This run uses the IHP SG13G2 PDK with a modified .lib file. The gates' delay, capacitance and power values were changed, so the results differ from those of the original IHP SG13G2. The other PDK files (.lef, .gds, wire RC) are unchanged.

File: config.mk
export PLATFORM = ihp-sg13g2
export DESIGN_NAME = io_display_scan
export DESIGN_NICKNAME = d
export VERILOG_FILES = /design/src/rtl/io_display_scan.sv
export SDC_FILE = /design/constraint.sdc
export NUM_CORES = 1
export LEC_CHECK = 0
export BUFFER_PORTS_ARGS = -buffer_cell sg13g2_buf_2
export CAP_MARGIN = 20
export CELL_PAD_IN_SITES_DETAIL_PLACEMENT = 1
export CELL_PAD_IN_SITES_GLOBAL_PLACEMENT = 1
export CORE_MARGIN = 17
export CORE_UTILIZATION = 40
export CTS_CLUSTER_SIZE = 6
export DETAILED_ROUTE_END_ITERATION = 7
export LIB_FILES = /design/modified/sg13g2_stdcell_typ_1p20V_25C.lib
export PLACE_DENSITY = 0.67
export SLEW_MARGIN = 40
export SYNTH_ARGS = -nofsm -noshare
export SYNTH_HDL_FRONTEND = slang
export SYNTH_SLANG_ARGS = --single-unit
export TNS_END_PERCENT = 10
File: constraint.sdc
create_clock -name clock -period 3.5 [get_ports clock]
set_clock_uncertainty 0.05 [all_clocks]
set_input_delay 0 -clock clock [delete_from_list [all_inputs] [get_ports clock]]
set_output_delay 0 -clock clock [all_outputs]
set_load 0.005 [all_outputs]
File: src/rtl/io_display_scan.sv
// io_display_scan: output-port display stage.
// Shift-add-3 BCD conversion per port, 8-digit seven-segment scan.
module io_display_scan #(
  parameter int SCAN_DIV = 50000,
  parameter bit BLANK_LZ = 1'b1
) (
  input  logic        clock,
  input  logic        clr,
  input  logic [31:0] out_port0,
  input  logic [31:0] out_port1,
  output logic [7:0]  seg_n,
  output logic [7:0]  an_n,
  output logic        busy
);

  localparam int CW = $clog2(SCAN_DIV);

  typedef enum logic [1:0] {
    IDLE, LOAD, SHIFT, COMMIT
  } state_t;

  state_t state, state_nx;

  logic          sel;
  logic [15:0]   snap, bin, bcd, adj;
  logic [3:0]    cnt;
  logic [15:0]   shown [2];
  logic [1:0]    valid;
  logic [3:0]    disp [8];
  logic [3:0]    sym [4];
  logic [CW-1:0] scnt;
  logic [2:0]    idx, idx_nx;
  logic          pend0, pend1;
  logic          unused_hi;

  assign unused_hi = ^{out_port0[31:16], out_port1[31:16]};

  assign pend0 = !valid[0] || (out_port0[15:0] != shown[0]);
  assign pend1 = !valid[1] || (out_port1[15:0] != shown[1]);

  // symbols: 0-9 digits, A dash, F blank
  function automatic logic [7:0] seg_code(input logic [3:0] s);
    logic [7:0] c;
    case (s)
      4'd0:    c = 8'hC0;
      4'd1:    c = 8'hF9;
      4'd2:    c = 8'hA4;
      4'd3:    c = 8'hB0;
      4'd4:    c = 8'h99;
      4'd5:    c = 8'h92;
      4'd6:    c = 8'h82;
      4'd7:    c = 8'hF8;
      4'd8:    c = 8'h80;
      4'd9:    c = 8'h90;
      4'hA:    c = 8'hBF;
      default: c = 8'hFF;
    endcase
    return c;
  endfunction

  always_ff @(posedge clock) begin
    if (clr) state <= IDLE;
    else     state <= state_nx;
  end

  always_comb begin
    state_nx = state;
    unique case (state)
      IDLE:    if (pend0 || pend1) state_nx = LOAD;
      LOAD:    state_nx = SHIFT;
      SHIFT:   if (cnt == 4'd15) state_nx = COMMIT;
      COMMIT:  state_nx = IDLE;
      default: state_nx = IDLE;
    endcase
  end

  always_comb begin
    busy = (state != IDLE);
  end

  always_comb begin
    adj = bcd;
    for (int i = 0; i < 4; i++) begin
      if (bcd[4*i +: 4] >= 4'd5)
        adj[4*i +: 4] = bcd[4*i +: 4] + 4'd3;
    end
  end

  always_comb begin
    for (int i = 0; i < 4; i++) sym[i] = bcd[4*i +: 4];
    if (snap > 16'd9999) begin
      for (int i = 0; i < 4; i++) sym[i] = 4'hA;
    end else if (BLANK_LZ) begin
      if (bcd[15:12] == 4'd0) sym[3] = 4'hF;
      if (bcd[15:8] == 8'd0)  sym[2] = 4'hF;
      if (bcd[15:4] == 12'd0) sym[1] = 4'hF;
    end
  end

  always_ff @(posedge clock) begin
    if (clr) begin
      sel   <= 1'b0;
      snap  <= '0;
      bin   <= '0;
      bcd   <= '0;
      cnt   <= '0;
      valid <= '0;
      shown[0] <= '0;
      shown[1] <= '0;
      for (int i = 0; i < 8; i++) disp[i] <= 4'd0;
    end else begin
      unique case (state)
        IDLE: sel <= !pend0;
        LOAD: begin
          snap <= sel ? out_port1[15:0] : out_port0[15:0];
          bin  <= sel ? out_port1[15:0] : out_port0[15:0];
          bcd  <= '0;
          cnt  <= '0;
        end
        SHIFT: begin
          {bcd, bin} <= {adj, bin} << 1;
          cnt <= cnt + 4'd1;
        end
        COMMIT: begin
          for (int i = 0; i < 4; i++) begin
            if (sel) disp[i+4] <= sym[i];
            else     disp[i]   <= sym[i];
          end
          shown[sel] <= snap;
          valid[sel] <= 1'b1;
        end
        default: ;
      endcase
    end
  end

  assign idx_nx = idx + 3'd1;

  // seg_n samples the display only on slot change, so a slot never glitches
  always_ff @(posedge clock) begin
    if (clr) begin
      scnt  <= '0;
      idx   <= '0;
      an_n  <= 8'hFE;
      seg_n <= 8'hC0;
    end else if (scnt == CW'(SCAN_DIV - 1)) begin
      scnt  <= '0;
      idx   <= idx_nx;
      an_n  <= ~(8'd1 << idx_nx);
      seg_n <= seg_code(disp[idx_nx]);
    end else begin
      scnt <= scnt + CW'(1);
    end
  end

endmodule

File: ihp-sg13g2_excerpts/config.mk
# From ihp-sg13g2/config.mk (excerpt)
# A value set with ?= is a default, which the design's own settings replace.
export DONT_USE_CELLS += \
sg13g2_lgcp_1 \
sg13g2_sighold \
sg13g2_slgcp_1 \
sg13g2_dfrbp_2
export IO_PLACER_V ?= Metal2
export IO_PLACER_H ?= Metal3
export MIN_ROUTING_LAYER    ?= Metal2
export MAX_ROUTING_LAYER    ?= Metal5
File: ihp-sg13g2_excerpts/tech.lef
# From ihp-sg13g2/lef/sg13g2_tech.lef (excerpt)
LAYER Metal2
  TYPE ROUTING ;
  DIRECTION VERTICAL ;
  PITCH 0.48 ;
  WIDTH 0.20 ;
END Metal2
LAYER Metal3
  TYPE ROUTING ;
  DIRECTION HORIZONTAL ;
  PITCH 0.42 ;
  WIDTH 0.20 ;
END Metal3
LAYER Metal4
  TYPE ROUTING ;
  DIRECTION VERTICAL ;
  PITCH 0.48 ;
  WIDTH 0.20 ;
END Metal4
LAYER Metal5
  TYPE ROUTING ;
  DIRECTION HORIZONTAL ;
  PITCH 0.42 ;
  WIDTH 0.20 ;
END Metal5
# From ihp-sg13g2/lef/sg13g2_stdcell.lef (excerpt)
SITE CoreSite
  CLASS CORE ;
  SIZE 0.48 BY 3.78 ;
END CoreSite
File: ihp-sg13g2_excerpts/setRC.tcl
# From ihp-sg13g2/setRC.tcl (excerpt)
# kohm/um and pF/um, for estimates until the routed wires are extracted.
set_layer_rc -layer Metal2 -resistance 2.53519E-03 -capacitance 1.69121E-04
set_layer_rc -layer Metal3 -resistance 1.54329E-03 -capacitance 1.82832E-04
set_layer_rc -layer Metal4 -resistance 6.31424E-04 -capacitance 1.66454E-04
set_layer_rc -layer Metal5 -resistance 6.84051E-04 -capacitance 8.57431E-05
set_wire_rc -signal -resistance 2.07259E-03 -capacitance 1.73072E-04
set_wire_rc -clock -resistance 2.48603E-03 -capacitance 1.44812E-04
File: ihp-sg13g2_excerpts/modified/cells.lib
/* modified .lib (not the original values) */
/* An excerpt, not the whole library; the values are the modified ones that the flow read. Cells:
   for some kinds of gate, the type with the most instances after synthesis of run 1. Some cells of
   the worst setup path after synthesis of run 1 are included. Some of that path's arcs have their
   delay table, with only the index points near the path's slews and loads. Of an arc's conditions,
   only those that set its delay on the path are kept. The other tables are samples, cut to their
   first index points. Other cells, attributes and tables are omitted. */
/* /design/modified/sg13g2_stdcell_typ_1p20V_25C.lib (modified) */
library (sg13g2_stdcell_typ_1p20V_25C) {
  delay_model : table_lookup;
  capacitive_load_unit (1,pf);
  leakage_power_unit : "1pW";
  time_unit : "1ns";
  voltage_unit : "1V";
  input_threshold_pct_fall : 50;
  input_threshold_pct_rise : 50;
  nom_voltage : 1.2;
  output_threshold_pct_fall : 50;
  output_threshold_pct_rise : 50;
  slew_lower_threshold_pct_fall : 20;
  slew_lower_threshold_pct_rise : 20;
  slew_upper_threshold_pct_fall : 80;
  slew_upper_threshold_pct_rise : 80;
  power_lut_template (POWER_7x7ds1) {
    variable_1 : input_transition_time;
    variable_2 : total_output_net_capacitance;
  }
  lu_table_template (TIMING_DELAY_7x7ds1) {
    variable_1 : input_net_transition;
    variable_2 : total_output_net_capacitance;
  }
  power_lut_template (passive_POWER_7x1ds1) {
    variable_1 : input_transition_time;
  }
  cell (sg13g2_a21oi_1) {
    area : 9.072;
    cell_leakage_power : 67.5414;
    pin (Y) {
      direction : "output";
      function : "!((A1*A2)+B1)";
      max_capacitance : 0.3;
      timing () {
        related_pin : "A2";
        timing_sense : negative_unate;
        timing_type : combinational;
        cell_rise (TIMING_DELAY_7x7ds1) {
          index_1 ("0.0186, 0.0966");
          index_2 ("0.001, 0.0234");
          values ( \
            "0.0401102, 0.136109", \
            "0.0606809, 0.160335" \
          );
        }
      }
    }
    pin (A1) {
      direction : "input";
      capacitance : 0.00247141;
    }
    pin (A2) {
      direction : "input";
      capacitance : 0.00250058;
    }
    pin (B1) {
      direction : "input";
      capacitance : 0.0023602;
    }
  }
  cell (sg13g2_and2_1) {
    area : 9.072;
    cell_leakage_power : 137.61;
    pin (X) {
      direction : "output";
      function : "(A*B)";
      max_capacitance : 0.3;
      timing () {
        related_pin : "A";
        timing_sense : positive_unate;
        timing_type : combinational;
        cell_rise (TIMING_DELAY_7x7ds1) {
          index_1 ("0.0186, 0.0966");
          index_2 ("0.001, 0.0234, 0.039");
          values ( \
            "0.0656345, 0.133731, 0.176997", \
            "0.0975023, 0.166563, 0.209753" \
          );
        }
      }
    }
    pin (A) {
      direction : "input";
      capacitance : 0.00183064;
    }
    pin (B) {
      direction : "input";
      capacitance : 0.00182601;
    }
  }
  cell (sg13g2_buf_1) {
    area : 7.2576;
    cell_leakage_power : 115.833;
    pin (X) {
      direction : "output";
      function : "A";
      max_capacitance : 0.3;
    }
    pin (A) {
      direction : "input";
      capacitance : 0.00158437;
    }
  }
  cell (sg13g2_buf_4) {
    area : 14.5152;
    pin (X) {
      direction : "output";
      function : "A";
      max_capacitance : 1.2;
      timing () {
        related_pin : "A";
        timing_sense : positive_unate;
        timing_type : combinational;
        cell_fall (TIMING_DELAY_7x7ds1) {
          index_1 ("0.0186, 0.0966");
          index_2 ("0.001, 0.0936");
          values ( \
            "0.0499557, 0.101317", \
            "0.0798761, 0.132044" \
          );
        }
      }
    }
    pin (A) {
      direction : "input";
      capacitance : 0.00259151;
    }
  }
  cell (sg13g2_dfrbpq_1) {
    area : 48.9888;
    cell_leakage_power : 296.099;
    pin (Q) {
      direction : "output";
      function : "IQ";
      max_capacitance : 0.3;
      timing () {
        related_pin : "CLK";
        timing_sense : non_unate;
        timing_type : rising_edge;
        cell_rise (TIMING_DELAY_7x7ds1) {
          index_1 ("0.0186, 0.0966, 0.174");
          index_2 ("0.001, 0.0234");
          values ( \
            "0.151623, 0.214909", \
            "0.188067, 0.251911", \
            "0.212965, 0.276693" \
          );
        }
      }
    }
    pin (CLK) {
      direction : "input";
      capacitance : 0.00207726;
      internal_power () {
        rise_power (passive_POWER_7x1ds1) {
          index_1 ("0.0186, 0.0966");
          values ( \
            "0.00662808, 0.0063963" \
          );
        }
      }
    }
    pin (D) {
      direction : "input";
      capacitance : 0.00106471;
    }
    pin (RESET_B) {
      direction : "input";
      capacitance : 0.00381499;
    }
    ff (IQ,IQN) {
      clear : "RESET_B'";
      clocked_on : "CLK";
      next_state : "D";
    }
  }
  cell (sg13g2_inv_1) {
    area : 5.4432;
    cell_leakage_power : 58.593;
    pin (Y) {
      direction : "output";
      function : "!(A)";
      max_capacitance : 0.3;
    }
    pin (A) {
      direction : "input";
      capacitance : 0.00232263;
    }
  }
  cell (sg13g2_inv_4) {
    area : 10.8864;
    pin (Y) {
      direction : "output";
      function : "!(A)";
      max_capacitance : 1.2;
      timing () {
        related_pin : "A";
        timing_sense : negative_unate;
        timing_type : combinational;
        cell_rise (TIMING_DELAY_7x7ds1) {
          index_1 ("0.0186, 0.0966");
          index_2 ("0.001, 0.0936, 0.156");
          values ( \
            "0.0177126, 0.0894742, 0.135485", \
            "0.03293, 0.134433, 0.182225" \
          );
        }
      }
    }
    pin (A) {
      direction : "input";
      capacitance : 0.00908909;
    }
  }
  cell (sg13g2_mux2_1) {
    area : 18.144;
    cell_leakage_power : 273.436;
    pin (X) {
      direction : "output";
      function : "(!S*A0)+(S*A1)";
      max_capacitance : 0.3;
      timing () {
        related_pin : "S";
        timing_sense : negative_unate;
        timing_type : combinational;
        when : "(A0 * !A1)";
        cell_fall (TIMING_DELAY_7x7ds1) {
          index_1 ("0.0186, 0.0966");
          index_2 ("0.001, 0.0234");
          values ( \
            "0.167714, 0.247668", \
            "0.20811, 0.287976" \
          );
        }
      }
    }
    pin (A0) {
      direction : "input";
      capacitance : 0.00236347;
    }
    pin (A1) {
      direction : "input";
      capacitance : 0.00245192;
    }
    pin (S) {
      direction : "input";
      capacitance : 0.00429276;
    }
  }
  cell (sg13g2_nand2_1) {
    area : 7.2576;
    cell_leakage_power : 57.6844;
    pin (Y) {
      direction : "output";
      function : "!(A*B)";
      max_capacitance : 0.3;
    }
    pin (A) {
      direction : "input";
      capacitance : 0.00213559;
    }
    pin (B) {
      direction : "input";
      capacitance : 0.00220381;
    }
  }
  cell (sg13g2_nand3_1) {
    area : 9.072;
    pin (Y) {
      direction : "output";
      function : "!(A*B*C)";
      max_capacitance : 0.3;
      timing () {
        related_pin : "B";
        timing_sense : negative_unate;
        timing_type : combinational;
        cell_fall (TIMING_DELAY_7x7ds1) {
          index_1 ("0.0186, 0.0966");
          index_2 ("0.001, 0.0234");
          values ( \
            "0.0421187, 0.149028", \
            "0.0626477, 0.176221" \
          );
        }
      }
    }
    pin (A) {
      direction : "input";
      capacitance : 0.00213103;
    }
    pin (B) {
      direction : "input";
      capacitance : 0.00222702;
    }
    pin (C) {
      direction : "input";
      capacitance : 0.00220459;
    }
  }
  cell (sg13g2_nor2_1) {
    area : 7.2576;
    cell_leakage_power : 61.3634;
    pin (Y) {
      direction : "output";
      function : "!(A+B)";
      max_capacitance : 0.3;
      timing () {
        related_pin : "A";
        timing_sense : negative_unate;
        timing_type : combinational;
        cell_rise (TIMING_DELAY_7x7ds1) {
          index_1 ("0.0186, 0.0966, 0.174");
          index_2 ("0.001, 0.0234, 0.039");
          values ( \
            "0.0327194, 0.134875, 0.204903", \
            "0.0511763, 0.159151, 0.229414", \
            "0.061205, 0.180333, 0.251492" \
          );
        }
      }
      internal_power () {
        related_pin : "B";
        rise_power (POWER_7x7ds1) {
          index_1 ("0.0186, 0.0966");
          index_2 ("0.001, 0.0234");
          values ( \
            "0.00169615, 0.0020134", \
            "0.00163281, 0.00182107" \
          );
        }
      }
    }
    pin (A) {
      direction : "input";
      capacitance : 0.00246295;
    }
    pin (B) {
      direction : "input";
      capacitance : 0.00236444;
    }
  }
  cell (sg13g2_o21ai_1) {
    area : 9.072;
    cell_leakage_power : 91.1808;
    pin (Y) {
      direction : "output";
      function : "!((A1+A2)*B1)";
      max_capacitance : 0.3;
      timing () {
        related_pin : "A1";
        timing_sense : negative_unate;
        timing_type : combinational;
        cell_rise (TIMING_DELAY_7x7ds1) {
          index_1 ("0.0186, 0.0966");
          index_2 ("0.001, 0.0234");
          values ( \
            "0.0561469, 0.187847", \
            "0.0800926, 0.215067" \
          );
        }
      }
      internal_power () {
        related_pin : "B1";
        rise_power (POWER_7x7ds1) {
          index_1 ("0.0186, 0.0966, 0.174");
          index_2 ("0.001, 0.0234, 0.039");
          values ( \
            "0.00126008, 0.0016422, 0.00163653", \
            "0.00114597, 0.00146658, 0.00149558", \
            "0.00125629, 0.00135895, 0.00146041" \
          );
        }
      }
    }
    pin (A1) {
      direction : "input";
      capacitance : 0.0023938;
    }
    pin (A2) {
      direction : "input";
      capacitance : 0.00237183;
    }
    pin (B1) {
      direction : "input";
      capacitance : 0.00227884;
    }
  }
  cell (sg13g2_or2_1) {
    area : 9.072;
    cell_leakage_power : 94.2139;
    pin (X) {
      direction : "output";
      function : "(A+B)";
      max_capacitance : 0.3;
    }
    pin (A) {
      direction : "input";
      capacitance : 0.00251812;
    }
    pin (B) {
      direction : "input";
      capacitance : 0.00234306;
    }
  }
  cell (sg13g2_or3_1) {
    area : 12.7008;
    pin (X) {
      direction : "output";
      function : "(A+B+C)";
      max_capacitance : 0.3;
      timing () {
        related_pin : "B";
        timing_sense : positive_unate;
        timing_type : combinational;
        cell_rise (TIMING_DELAY_7x7ds1) {
          index_1 ("0.0186, 0.0966, 0.174");
          index_2 ("0.001, 0.0234");
          values ( \
            "0.0675148, 0.140232", \
            "0.109921, 0.183317", \
            "0.137913, 0.212705" \
          );
        }
      }
    }
    pin (A) {
      direction : "input";
      capacitance : 0.00264611;
    }
    pin (B) {
      direction : "input";
      capacitance : 0.00257818;
    }
    pin (C) {
      direction : "input";
      capacitance : 0.00245114;
    }
  }
  cell (sg13g2_tiehi) {
    area : 7.2576;
    cell_leakage_power : 59.8081;
    pin (L_HI) {
      direction : "output";
      function : "1";
    }
  }
  cell (sg13g2_xor2_1) {
    area : 14.5152;
    cell_leakage_power : 155.246;
    pin (X) {
      direction : "output";
      function : "(A^B)";
      max_capacitance : 0.3;
      timing () {
        related_pin : "A";
        timing_sense : non_unate;
        timing_type : combinational;
        cell_rise (TIMING_DELAY_7x7ds1) {
          index_1 ("0.0186, 0.0966");
          index_2 ("0.001, 0.0234, 0.039");
          values ( \
            "0.0463937, 0.150627, 0.222016", \
            "0.0689983, 0.176776, 0.248397" \
          );
        }
      }
    }
    pin (A) {
      direction : "input";
      capacitance : 0.00528565;
    }
    pin (B) {
      direction : "input";
      capacitance : 0.00472476;
    }
  }
}
Results with the modified .lib:
## Word-level counts from Yosys, hierarchy flattened

Memories as Yosys holds them, arrays and structs flattened. A register that Yosys moved wholly into a read port is not among the register bits.
Index checks and enable logic that the tools add are counted.
Widths: inputs -> output; s select.

- Add/sub/neg operators: 7
- Magnitude comparators: 7
- Eq/ne operators: 9
- Shift operators: 1
- Mux-type cells: 42
- Bitwise operators: 10
- Reduce and logical (&&, ||, !) cells: 16

Operators by type and width:

| operator | number |
|---|---|
| $pmux 16 s2 | 2 |
| $mux 4 | 15 |
| $mux 16 | 2 |
| $ne 16x16->1 | 2 |
| $add 16x1->16 const B | 1 |
| $eq 16x16->1 const B | 1 |
| $ge 4x3->1 const B | 4 |
| $gt 16x14->1 const B | 1 |
| $mux 1 | 16 |
| $reduce_or 16->1 | 1 |
| $add 4x2->4 const B | 3 |
| $logic_not 12->1 | 1 |
| $mux 12 | 1 |
| $logic_not 8->1 | 1 |
| $not 8->8 | 1 |
| $or 1x1->1 | 8 |
| $pmux 2 s4 | 1 |
| $pmux 4 s2 | 1 |
| $shl 1x3->8 const A | 1 |
| $add 4x1->4 const B | 1 |
| $eq 2x2->1 const B | 2 |
| $eq 4x4->1 const B | 1 |
| $logic_not 4->1 | 1 |
| $mux 2 | 2 |
| 16 further kinds | 22 |

- Register bits after elaboration: 92
- RAM bits: 64
- Bits in read-only memories: 112
- Input port bits: 66
- Output and inout port bits: 17
- Word-level logic and storage cells: 106
- Memories: 3

Memories:

| name | words | bits a word | rd ports | clocked after memory_dff | write ports | RTL line | RTL |
|---|---|---|---|---|---|---|---|
| (name not given) | 16 | 7 | 1 | 1 | 0 | 44 | `case (s)` |
| disp | 8 | 4 | 1 | 0 | 8 | 29 | `logic [3:0] disp [8];` |
| shown | 2 | 16 | 2 | 0 | 2 | 27 | `logic [15:0] shown [2];` |

## Longest topological paths before layout

Gate-level depths: netlist of run 1.

- Word-level depth: 6
- Depth in mapped cells: 11
- Depth with buffers taken out: 7

## Worst setup path after synthesis of run 1

Ideal clock, no wire load.

- Path type: reg-to-reg
- Start: register idx[1]
- End: register seg_n[0]
- Library setup time: 115 ps
- Arrival time: 971 ps
- Data required time: 3335 ps
- Slack: 2364 ps
- Cell stages (with the launch flop): 10
- Path buffers: 2
- Period minus slack after synthesis: 1136 ps
- Cell sequence: dfrbpq_1 -> buf_16 -> mux2_1 -> mux4_1 -> a21o_1 -> buf_4 -> inv_4 -> or3_1 -> nand3_1 -> a21oi_1

- Cells in the longest elaborated chain, start to end: 2

Ends and longest elaborated chain:

| what | RTL line | RTL |
|---|---|---|
| from (decl) | 32 | `logic [2:0] idx, idx_nx;` |
| from (signal assigned) | 148 | `idx <= idx_nx;` |
| $add 3x1->3 | 137 | `assign idx_nx = idx + 3'd1;` |
| $mem_v2 8x4 | -- |  |
| to (decl) | 11 | `output logic [7:0] seg_n,` |

Every way passes these cells.
A chain may end at the register's enable or synchronous reset.

## Final worst setup path of run 1

- Start: register idx[1]
- End: register seg_n[3]

The elaborated chain is that of the path after synthesis.

## The excerpt's cells in the synthesized netlist of run 1

Instances and area:

| library cell | number | total area (um^2) |
|---|---|---|
| dfrbpq_1 | 155 | 7593.3 |
| o21ai_1 | 117 | 1061.4 |
| nor2_1 | 114 | 827.4 |
| nand2_1 | 113 | 820.1 |
| buf_1 | 80 | 580.6 |
| nand3_1 | 55 | 499.0 |
| a21oi_1 | 43 | 390.1 |
| xor2_1 | 29 | 420.9 |
| mux2_1 | 26 | 471.7 |
| inv_1 | 17 | 92.5 |
| and2_1 | 13 | 117.9 |
| buf_4 | 4 | 58.1 |
| or2_1 | 4 | 36.3 |
| or3_1 | 1 | 12.7 |
| inv_4 | 1 | 10.9 |
| tiehi | 1 | 7.3 |
| types not in the excerpt (18) | 180 | 2133.0 |
| all cells | 953 | 15133.2 |

## Cell delays on the worst setup path before layout of run 1

Ideal clock, no wire load.

- Path type: reg-to-reg
- Launch clock arrival: 0.0000 ns

Arc by arc:

| library cell | pins | edges | input transition (ns) | load (pF) | cell delay (ns) |
|---|---|---|---|---|---|
| dfrbpq_1 | CLK -> Q | rise -> rise | 0.0000 | 0.0121 | 0.1743 |
| buf_16 | A -> X | rise -> rise | 0.0581 | 0.0392 | 0.0661 |
| mux2_1 | S -> X | rise -> fall | 0.0204 | 0.0024 | 0.1736 |
| mux4_1 | A3 -> X | fall -> fall | 0.0406 | 0.0021 | 0.2230 |
| a21o_1 | B1 -> X | fall -> fall | 0.0433 | 0.0025 | 0.0764 |
| buf_4 | A -> X | fall -> fall | 0.0192 | 0.0202 | 0.0609 |
| inv_4 | A -> Y | fall -> rise | 0.0243 | 0.0099 | 0.0259 |
| or3_1 | B -> X | rise -> rise | 0.0200 | 0.0023 | 0.0725 |
| nand3_1 | B -> Y | rise -> fall | 0.0247 | 0.0025 | 0.0507 |
| a21oi_1 | A2 -> Y | fall -> rise | 0.0457 | 0.0011 | 0.0475 |

- Arrival time: 0.9710 ns
- Data required time: 3.3352 ns
- Slack: 2.3642 ns

Results with the modified .lib:
==> results of run 1 <==
cells in the mapped netlist:
cell / n
buf_1: 80
nand2b_1: 14
o21ai_1: 117
a221oi_1: 21
a21o_1: 3
and2_1: 13
mux2_1: 26
buf_2: 7
buf_16: 1
xnor2_1: 27
inv_4: 1
tiehi: 1
nor3_1: 24
mux4_1: 1
nor2_1: 114
and3_1: 5
nor2b_1: 27
or2_1: 4
nand2_1: 113
and4_1: 2
or3_1: 1
dfrbpq_1: 155
a21oi_1: 43
nand4_1: 8
buf_8: 3
buf_4: 4
a22oi_1: 20
nor4_1: 13
nand3_1: 55
a21oi_2: 1
inv_1: 17
nor2_2: 2
xor2_1: 29
nor3_2: 1
path summary, 6_finish.rpt:
check | to | depth (start not counted)
max | seg_n[3]$_SDFFE_PP0P_ | 9
min | snap[1]$_SDFFE_PP0P_ | 4
max reg2reg | seg_n[3]$_SDFFE_PP0P_ | 9
min reg2reg | disp[3][0]$_SDFFCE_PN0P_ | 2
sequential cells by signal (all words and copies together) (netlist names), 4 cells and up:
register	cells
an_n	8
bcd	16
bin	16
cnt	4
disp	32
scnt	16
seg_n	7
shown	32
snap	16
critical path: stages, from the launching register on:
cell and delay (ns):
dfrbpq_1 0.16, buf_1 0.13, buf_1 0.15, mux2_1 0.24
a221oi_1 0.16, o21ai_1 0.11, nor2_2 0.09, o21ai_1 0.08
o21ai_1 0.06, a21oi_2 0.04
power by group:
part	internal, mW	switching [mW]
combinational	0.0999	0.233
clock	0.824	0.504
sequential	1.51	0.0402
logic make-up (layout without fill, tap and decap cells):
logic type | Yosys count | after routing | synth area share, %
AOI/OAI and AO/OA | 205 | 205 | 13.4
xor gates and xnor gates | 56 | 56 | 5.37
buffers and inverters | 113 | 207 | 6.09
DFF | 155 | 155 | 50.2
muxes | 27 | 27 | 3.37
other | 1 | 156 | 0.0480
and+or+nand+nor | 396 | 396 | 21.6
layout make-up:
type / instances / area, µm² / area share [%]
sequential: 155 / 7590 / 42.0
multi-input combinational: 684 / 6610 / 36.6
clock buffer: 49 / 1500 / 8.33
tie: 156 / 1130 / 6.27
timing repair buffer: 135 / 1090 / 6.02
inverter: 18 / 103 / 0.573
clock inverter: 5 / 27.2 / 0.151
through the flow:
stage	setup WS (ns)	cell area, µm²	std cells
after floorplan	2.36	16300	1108
after global placement	2.13	16500	1146
after detailed placement	2.13	16500	1146
after CTS	2.10	18100	1202
after global routing	1.94	18100	1202
final	2.11	18100	1202
metal layers:
metal | part of all wire, % | wire (µm) | global-route usage [%]
Metal2 | 56 | 16300 | 19.3
Metal5 | 0 | 0 | 0
Metal4 | 0.75 | 220 | 0
Metal3 | 43 | 12700 | 11.9
timing repair:
| item | CTS | global route |
|---|---|---|
| endpoints found under the hold margin | 13 | 0 |
| resized for setup | 0 | 0 |
| hold buffers | 2 | 0 |
==> impl_metrics.yaml, run 1 <==
grt:
  grt_pass1_wl_um: 46700
  grt_start_max_net_pins: 17
  track_usage_pct: 7.62
  antenna_found_initial: 0
  gr-total-overflow: 0
  grt_pass1_vias: 7218
clock_network:
  postCtsSetupBuffers: 0
  root_buffer: "buf_8"
  cts_buffers: 49
  cts_tree: "done"
  worstSkewPairLatency_ns: 0.25
  clock_sinks: 155
  cts_buffer_depth: 3
  path_clk_slew_ns: 0.02
  htreeDepth: 5
hold_path:
  hold_path.class: "primary input to flip-flop"
  worstHoldStart: "out_port1[1]"
timing:
  rsz0062_at_grt: "false"
  max_slew_margin_pct: 88.1
  drv_fanout: 1
  finalSetupViolCount: 0
  slew_viol_final: 0
  min_period_ns: 1.39
  setup-tns-final_ns: 0
  max_freq_ghz: 0.717
  fin_hold_ws_ns: 0.0183
  worstMarginPinSlew_ns: 0.299
  hold_viol: 0
  period_share_pct: 39.8
power:
  power_mw: 3.21
  leakage_nw: 1130
  power.density_mw_per_mm2: 178
  ir_drop_uv: 4030
cells_and_area:
  final_layout_size_suffix_gt1_share_pct: 8.57
  final_nets: 1265
  final_cell_mix: "156 x tiehi, 155 x dfrbpq_1, 117 x o21ai_1, 114 x nor2_1, 113 x nand2_1"
  antenna_cells: 0
  postLayoutCoreUtil_pct: 49.3
  final_common_cell: "tiehi"
  fillers: 2510
  syn2layout_area_growth_pct: 19.3
status:
  outcome: "complete, but fails checks"
  violations: "max-fanout violations"
setup_path:
  cp_data_required_time_ns: 3.59
  critPathLaunchType: "flip-flop"
  arrival_ns: 1.48
  r2r_start: "idx[1]$_SDFFE_PP0P_"
  cp_max_fo: 8
  end_kind: "flip-flop"
  r2r_setup_slack_ns: 2.11
  path_class: "flip-flop to flip-flop"
  crit_path_start: "idx[1]$_SDFFE_PP0P_"
routing:
  wl_um: 29200
  via_count: 6760
  drt-pass1-iter-count: 4
  drt.antenna.violating_nets: 0
  viasPerCell: 5.62
  wl_per_cell_um: 24.3
  drc: 0
  drtIter0Drc: 217
floorplan:
  coreArea_mm2: 0.0367
  die_y_um: 229
  fp.dieArea_mm2: 0.0522
  die_x_um: 229
  rows: 50
  start_util_pct: 41.3
  well_tap_count: 0
  io_pins: 83
flow_run:
  drv_cap: 0
yosys:
  synth_cell_types: 34
  synth_top_area_share_pct: 50.2
  synth-seq-cells: 155
  yosysTopAreaCell: "dfrbpq_1"
  syn_inst: 953
  seq_area_frac_synth_pct: 50.2
  netlist_area_mm2: 0.0151
  yosys_warnings: 1
  syn_area_per_cell_um2: 15.9
  synthTopCellsByArea: "dfrbpq_1 50%, o21ai_1 7.0%, nor2_1 5.5%"
placed_design:
  port_buffers: 49
  hpwlAfterDp_um: 22000
  place.gp.congestion: 0.477
Note: power is estimated with default switching activity, not from simulation.
==> run 2, diff against run 1 <==
--- a/config.mk
+++ b/config.mk
@@ -5,6 +5,7 @@
 export SDC_FILE = /design/constraint.sdc
 export NUM_CORES = 1
 export LEC_CHECK = 0
+export ABC_AREA = 1
 export BUFFER_PORTS_ARGS = -buffer_cell sg13g2_buf_2
 export CAP_MARGIN = 20
 export CELL_PAD_IN_SITES_DETAIL_PLACEMENT = 1
@@ -14,7 +15,7 @@
 export CTS_CLUSTER_SIZE = 6
 export DETAILED_ROUTE_END_ITERATION = 7
 export LIB_FILES = /design/modified/sg13g2_stdcell_typ_1p20V_25C.lib
-export PLACE_DENSITY = 0.67
+export PLACE_DENSITY = 0.68
 export SLEW_MARGIN = 40
 export SYNTH_ARGS = -nofsm -noshare
 export SYNTH_HDL_FRONTEND = slang
==> constraint.sdc (replaced) <==
create_clock -name clock -period 1.3 [get_ports clock]
set_clock_uncertainty 0.05 [all_clocks]
set_input_delay 0 -clock clock [delete_from_list [all_inputs] [get_ports clock]]
set_output_delay 0 -clock clock [all_outputs]
set_load 0.005 [all_outputs]
Results with the modified .lib:
==> impl_metrics.yaml, run 2 <==
yosys:
  synthTopCellsByArea: "dfrbpq_1 55%, nand2_1 7.8%, o21ai_1 6.7%"
  synth_mux_area_share_pct: 0
  synth_comb_area_leader: "simple AND/OR/NAND/NOR gates"
  synthTopCellsByCount: "155 x dfrbpq_1, 147 x nand2_1, 134 x inv_1"
  netlist_area_mm2: 0.0138
  syn_inst: 903
  synth.most_common_cell: "dfrbpq_1"
  synth-seq-cells: 155
  seq_area_frac_synth_pct: 55.2
  synth_top_flop_cell: "dfrbpq_1"
  synth_cell_types: 27
  synth-compound-area-share_pct: 17.1
  yosysTopAreaCell: "dfrbpq_1"
  synth_xor_area_share_pct: 1.69
  yosys_warnings: 1
  synth_top_area_share_pct: 55.2
  syn_area_per_cell_um2: 15.2
  synthSimpleGateAreaFrac_pct: 17.8
timing:
  hold_viol: 0
  slew_viol_final: 0
  min_period_ns: 1.24
  drv_fanout: 1
  setup-tns-final_ns: 0
  worstMarginPinSlew_ns: 0.292
  fin_hold_ws_ns: 0.0336
  max_slew_margin_pct: 88.4
  finalSetupViolCount: 0
  max_freq_ghz: 0.807
  rsz0062_at_grt: "true"
  period_share_pct: 95.4
hold_path:
  hold_path.class: "primary input to flip-flop"
  holdPathStages: 6
clock_network:
  cts_buffers: 49
  clock_sinks: 155
  root_buffer: "buf_8"
  cts_buffer_depth: 3
  path_clk_slew_ns: 0.02
  htreeDepth: 5
  cts_tree: "done"
  worstSkewPairLatency_ns: 0.26
routing:
  drt.antenna.violating_nets: 0
  wl_um: 30300
  via_count: 6551
  wl_per_cell_um: 25.0
  drt-pass1-iter-count: 4
  drc: 0
  viasPerCell: 5.41
  drtIter0Drc: 247
floorplan:
  io_pins: 83
  start_util_pct: 41.0
  coreArea_mm2: 0.0335
  die_y_um: 219
  well_tap_count: 0
  fp.dieArea_mm2: 0.0481
  die_x_um: 219
  rows: 48
setup_path:
  path_class: "flip-flop to flip-flop"
  crit_end: "bin[12]$_SDFFE_PP0P_"
  end_kind: "flip-flop"
  cp_max_fo: 8
  r2r-end: "bin[12]$_SDFFE_PP0P_"
  cp_data_required_time_ns: 1.38
  crit_path_start: "state[0]$_SDFFE_PP0P_"
  r2r_start: "state[0]$_SDFFE_PP0P_"
  arrival_ns: 1.32
  r2r_setup_slack_ns: 0.06
  reg2reg_depth: 9
  critPathLaunchType: "flip-flop"
power:
  switching_power_mw: 1.81
  seqPwrFrac_pct: 49.4
  leakage_nw: 950
  switching_share_pct: 22.1
  ir_drop_uv: 5680
  power.density_mw_per_mm2: 465
  p_comb_share_pct: 7.0
  clkPwrFrac_pct: 43.6
  internal_power_mw: 6.35
placed_design:
  post_dp_cell_area_mm2: 0.0154
  post-place-cells: 1120
  port_buffers: 49
  place.gp.congestion: 0.441
  hpwlAfterDp_um: 23100
grt:
  grt_pass1_wl_um: 47200
  grt_start_max_net_pins: 17
  track_usage_pct: 8.52
  grt_pass1_vias: 7125
  gr-total-overflow: 0
  antenna_found_initial: 0
status:
  violations: "max-fanout violations"
  outcome: "complete, but fails checks"
cells_and_area:
  seq_area_mm2: 0.00759
  fin_area_mm2: 0.0175
  final_cell_mix: "156 x tiehi, 155 x dfrbpq_1, 146 x nand2_1, 138 x inv_1, 101 x o21ai_1"
  syn2layout_area_growth_pct: 27.5
  postLayoutCoreUtil_pct: 52.3
  final_nets: 1274
  fillers: 2319
  top_regs: "disp x32, shown x32"
  multi_input_area_mm2: 0.00504
  final_layout_size_suffix_gt1_share_pct: 9.74
  final_common_cell: "tiehi"
  instances_no_fill: 1211
  antenna_cells: 0
flow_run:
  drv_cap: 0
[run 2: changes by cell type in the layout (fill, tap and decap cells not counted), sizes merged, moves of 20 or more]
cell and change:
a21oi +37, a221oi -20, a22oi +30, buf -20
dlygate4sd3 +32, inv +118, mux2 -26, nand2 +39
nand3 -30, nor2 -61, nor2b -21, xor2 -22
[run 2: cells by family after synthesis]
kind of cell,count (synthesis)
and+or+nand+nor,302
AOI/OAI and AO/OA,244
buffers and inverters,185
DFF,155
xor gates and xnor gates,16
other,1
[run 2: timing repair]
item                                   in CTS  in global routing
hold buffers                               33                  2
endpoints found under the hold margin      40                  2
gates resized for setup                     0                  7
setup endpoints to repair                   0                  8
setup buffers                               0                  2
[run 2: metal layers]
layer | track usage [%] | wire, µm | vias to the layer above
Metal2 | 19.7 | 15400 | 2946
Metal1 | - | - | 3556
Metal3 | 14.9 | 14600 | 49
Metal5 | 0 | 0 | -
Metal4 | 0 | 316 | 0
[run 2: per-stage QoR]
step,power [mW],worst slack [ns]
floorplan,4.31,0.316
global placement,4.55,0.148
detailed placement,4.56,0.104
CTS,8.19,0.00918
global route,8.53,-0.0364
finish,8.15,0.0603
[run 2: worst min-delay path by stage]
stage / start / endpoint
global route: out_port0[10] / sel$_SDFFE_PP0P_
floorplan: out_port0[15] / bin[15]$_SDFFE_PP0P_
detailed placement: seg_n[6]$_SDFFE_PP1P_ / seg_n[6]
global placement: an_n[6]$_SDFFE_PP1P_ / an_n[6]
CTS: out_port0[1] / sel$_SDFFE_PP0P_
finish: out_port0[10] / sel$_SDFFE_PP0P_
[run 2: power groups by stage]
stage               clock (mW)  combinational, mW  sequential (mW)
finish                    3.56              0.567             4.03
global placement             0              0.497             4.05
floorplan                    0              0.284             4.03
global route              3.84              0.660             4.04
detailed placement           0              0.505             4.05
CTS                       3.61              0.552             4.03
[run 2: cell type report]
type / count / share of cell area, %
clock buffers: 49 / 8.58
multi-input cells: 562 / 28.8
tie cells: 156 / 6.46
clock inverters: 5 / 0.155
inverters: 136 / 4.27
flip-flops and latches: 155 / 43.3
repair buffers: 148 / 8.48
[run 2: critical path: stages (launching register included)]
cell and delay (ns):
dfrbpq_1 0.20, inv_1 0.06, nor2_2 0.06, inv_4 0.05, buf_2 0.09, buf_2 0.10
a21oi_1 0.06, o21ai_1 0.10, a21oi_1 0.06, dlygate4sd3_1 0.29
==> run 3, diff against run 2 <==
--- a/config.mk
+++ b/config.mk
@@ -16,6 +16,7 @@
 export DETAILED_ROUTE_END_ITERATION = 7
 export LIB_FILES = /design/modified/sg13g2_stdcell_typ_1p20V_25C.lib
 export PLACE_DENSITY = 0.68
+export REMOVE_ABC_BUFFERS = 1
 export SLEW_MARGIN = 40
 export SYNTH_ARGS = -nofsm -noshare
 export SYNTH_HDL_FRONTEND = slang
Results with the modified .lib:
==> impl_metrics.yaml, run 3 (synthesis gave the netlist of run 2 again) <==
status:
  outcome: "complete, but fails checks"
  violations: "max-fanout violations"
clock_network:
  htreeDepth: 5
  path_clk_slew_ns: 0.02
  worstSkewPairLatency_ns: 0.25
  cts_buffers: 49
  cts_tree: "done"
  cts_buffer_depth: 3
  postCtsSetupBuffers: 0
  clock_sinks: 155
  root_buffer: "buf_8"
flow_run:
  drv_cap: 0
grt:
  use_metal4_pct: 0.0183
  grt_pass1_wl_um: 47300
  metal3_usage_pct: 14.3
  grt_pass1_vias: 7303
  grt_start_max_net_pins: 17
  antenna_found_initial: 0
  gr-total-overflow: 0
  use_metal2_pct: 19.9
  busiest_layer: "Metal2"
  track_usage_pct: 8.41
timing:
  rsz0062_at_grt: "true"
  max_slew_margin_pct: 92.6
  hold_viol: 0
  period_share_pct: 91.4
  max_freq_ghz: 0.842
  worstMarginPinSlew_ns: 0.186
  slew_viol_final: 0
  drv_fanout: 1
  finalSetupViolCount: 0
  min_period_ns: 1.19
  setup-tns-final_ns: 0
  finalWorstSetupSlack_ns: 0.112
setup_path:
  path_cells: "inv_1, nor2_2, inv_2, buf_2, buf_2, a21oi_1, o21ai_1, a21oi_1, dlygate4sd3_1"
  cp_data_required_time_ns: 1.38
  r2r_setup_slack_ns: 0.11
  cp_max_fo: 8
  end_kind: "flip-flop"
  max_stage_delay_ns: 0.29
  r2r_start: "state[0]$_SDFFE_PP0P_"
  r2r-end: "snap[13]$_SDFFE_PP0P_"
  worst_path_max_delay_cell: "dlygate4sd3_1"
  reg2reg_depth: 9
  arrival_ns: 1.27
  critPathLaunchType: "flip-flop"
  path_class: "flip-flop to flip-flop"
placed_design:
  place.gp.congestion: 0.481
  post_dp_cell_area_mm2: 0.0154
  hpwlAfterDp_um: 22900
  port_buffers: 49
  place_ws_ns: 0.149
floorplan:
  die_x_um: 219
  well_tap_count: 0
  rows: 48
  die_y_um: 219
  fp.dieArea_mm2: 0.0481
  io_pins: 83
  coreArea_mm2: 0.0335
  start_util_pct: 41.0
routing:
  viasPerCell: 5.38
  drt-pass1-iter-count: 4
  drc: 0
  drt.antenna.violating_nets: 0
  via_count: 6561
  drtIter0Drc: 203
  wl_per_cell_um: 24.4
  wl_um: 29800
cells_and_area:
  final_cell_mix: "156 x tiehi, 154 x dfrbpq_1, 147 x nand2_1, 138 x inv_1, 101 x o21ai_1"
  final_nets: 1282
  final_common_cell: "tiehi"
  syn2layout_area_growth_pct: 28.2
  final_layout_size_suffix_gt1_share_pct: 9.84
  fillers: 2289
  fin_area_mm2: 0.0176
  top_regs: "disp x32, shown x32"
  antenna_cells: 0
hold_path:
  whs_endpoint: "snap[15]$_SDFFE_PP0P_"
  holdPathStages: 5
  hold_path.class: "primary input to flip-flop"
  worstHoldStart: "out_port1[15]"
power:
  leakage_nw: 955
  power.density_mw_per_mm2: 463
  ir_drop_uv: 6090
  power_mw: 8.16
## run 3: repair_timing
item | in CTS | in global routing
hold endpoints to repair | 33 | 0
hold buffers | 39 | 0
setup endpoints to repair | 0 | 12
gates resized for setup | 0 | 6
## run 3: worst max-delay path by stage
stage	from	endpoint	slack, ns	depth (start not counted)
global placement	idx[2]$_SDFFE_PP0P_	seg_n[3]$_SDFFE_PP0P_	0.17	11
finish	state[0]$_SDFFE_PP0P_	snap[13]$_SDFFE_PP0P_	0.11	9
global route	sel$_SDFFE_PP0P_	disp[3][2]$_SDFFCE_PN0P_	-0.004	7
floorplan	sel$_SDFFE_PP0P_	disp[0][1]$_SDFFCE_PN0P_	-0.28	6
detailed placement	idx[2]$_SDFFE_PP0P_	seg_n[3]$_SDFFE_PP0P_	0.15	11
CTS	state[0]$_SDFFE_PP0P_	snap[10]$_SDFFE_PP0P_	0.006	9
## run 3: cell type report
class,instances,area (µm²),area share [%]
inverter,136,746,4.23
multi-input combinational,562,5040,28.6
clock buffer,49,1500,8.53
clock inverter,5,27.2,0.154
tie,156,1130,6.42
sequential,155,7600,43.1
timing repair buffer,156,1590,9.00
## run 3: report_power, final
| group | total [mW] | switching, mW | internal, mW |
|---|---|---|---|
| Combinational | 0.562 | 0.401 | 0.161 |
| Sequential | 4.04 | 0.0566 | 3.98 |
| Clock | 3.56 | 1.34 | 2.22 |
| Total | 8.16 | 1.80 | 6.36 |
## run 3: worst max-delay path, delay by kind of cell (launching register included)
family	cells	cell delay [ns]
flops	1	0.20
simple gates	1	0.06
compound gates	3	0.18
buf+inv	5	0.58
## run 3: metal layers
layer   part of all wire (%)  routed length, µm
Metal5                     0                  0
Metal4                  0.83                246
Metal2                    52              15400
Metal3                    47              14100
## run 3: stage by stage
| stage | utilization (%) | std cells | hold slack (ns) |
|---|---|---|---|
| global placement | 46.1 | 1126 | 0.160 |
| detailed placement | 46.1 | 1126 | 0.162 |
| global route | 52.6 | 1219 | 0.0475 |
| CTS | 52.5 | 1219 | 0.00179 |
| floorplan | - | 1009 | -0.00462 |
| finish | 52.6 | 1219 | 0.0279 |
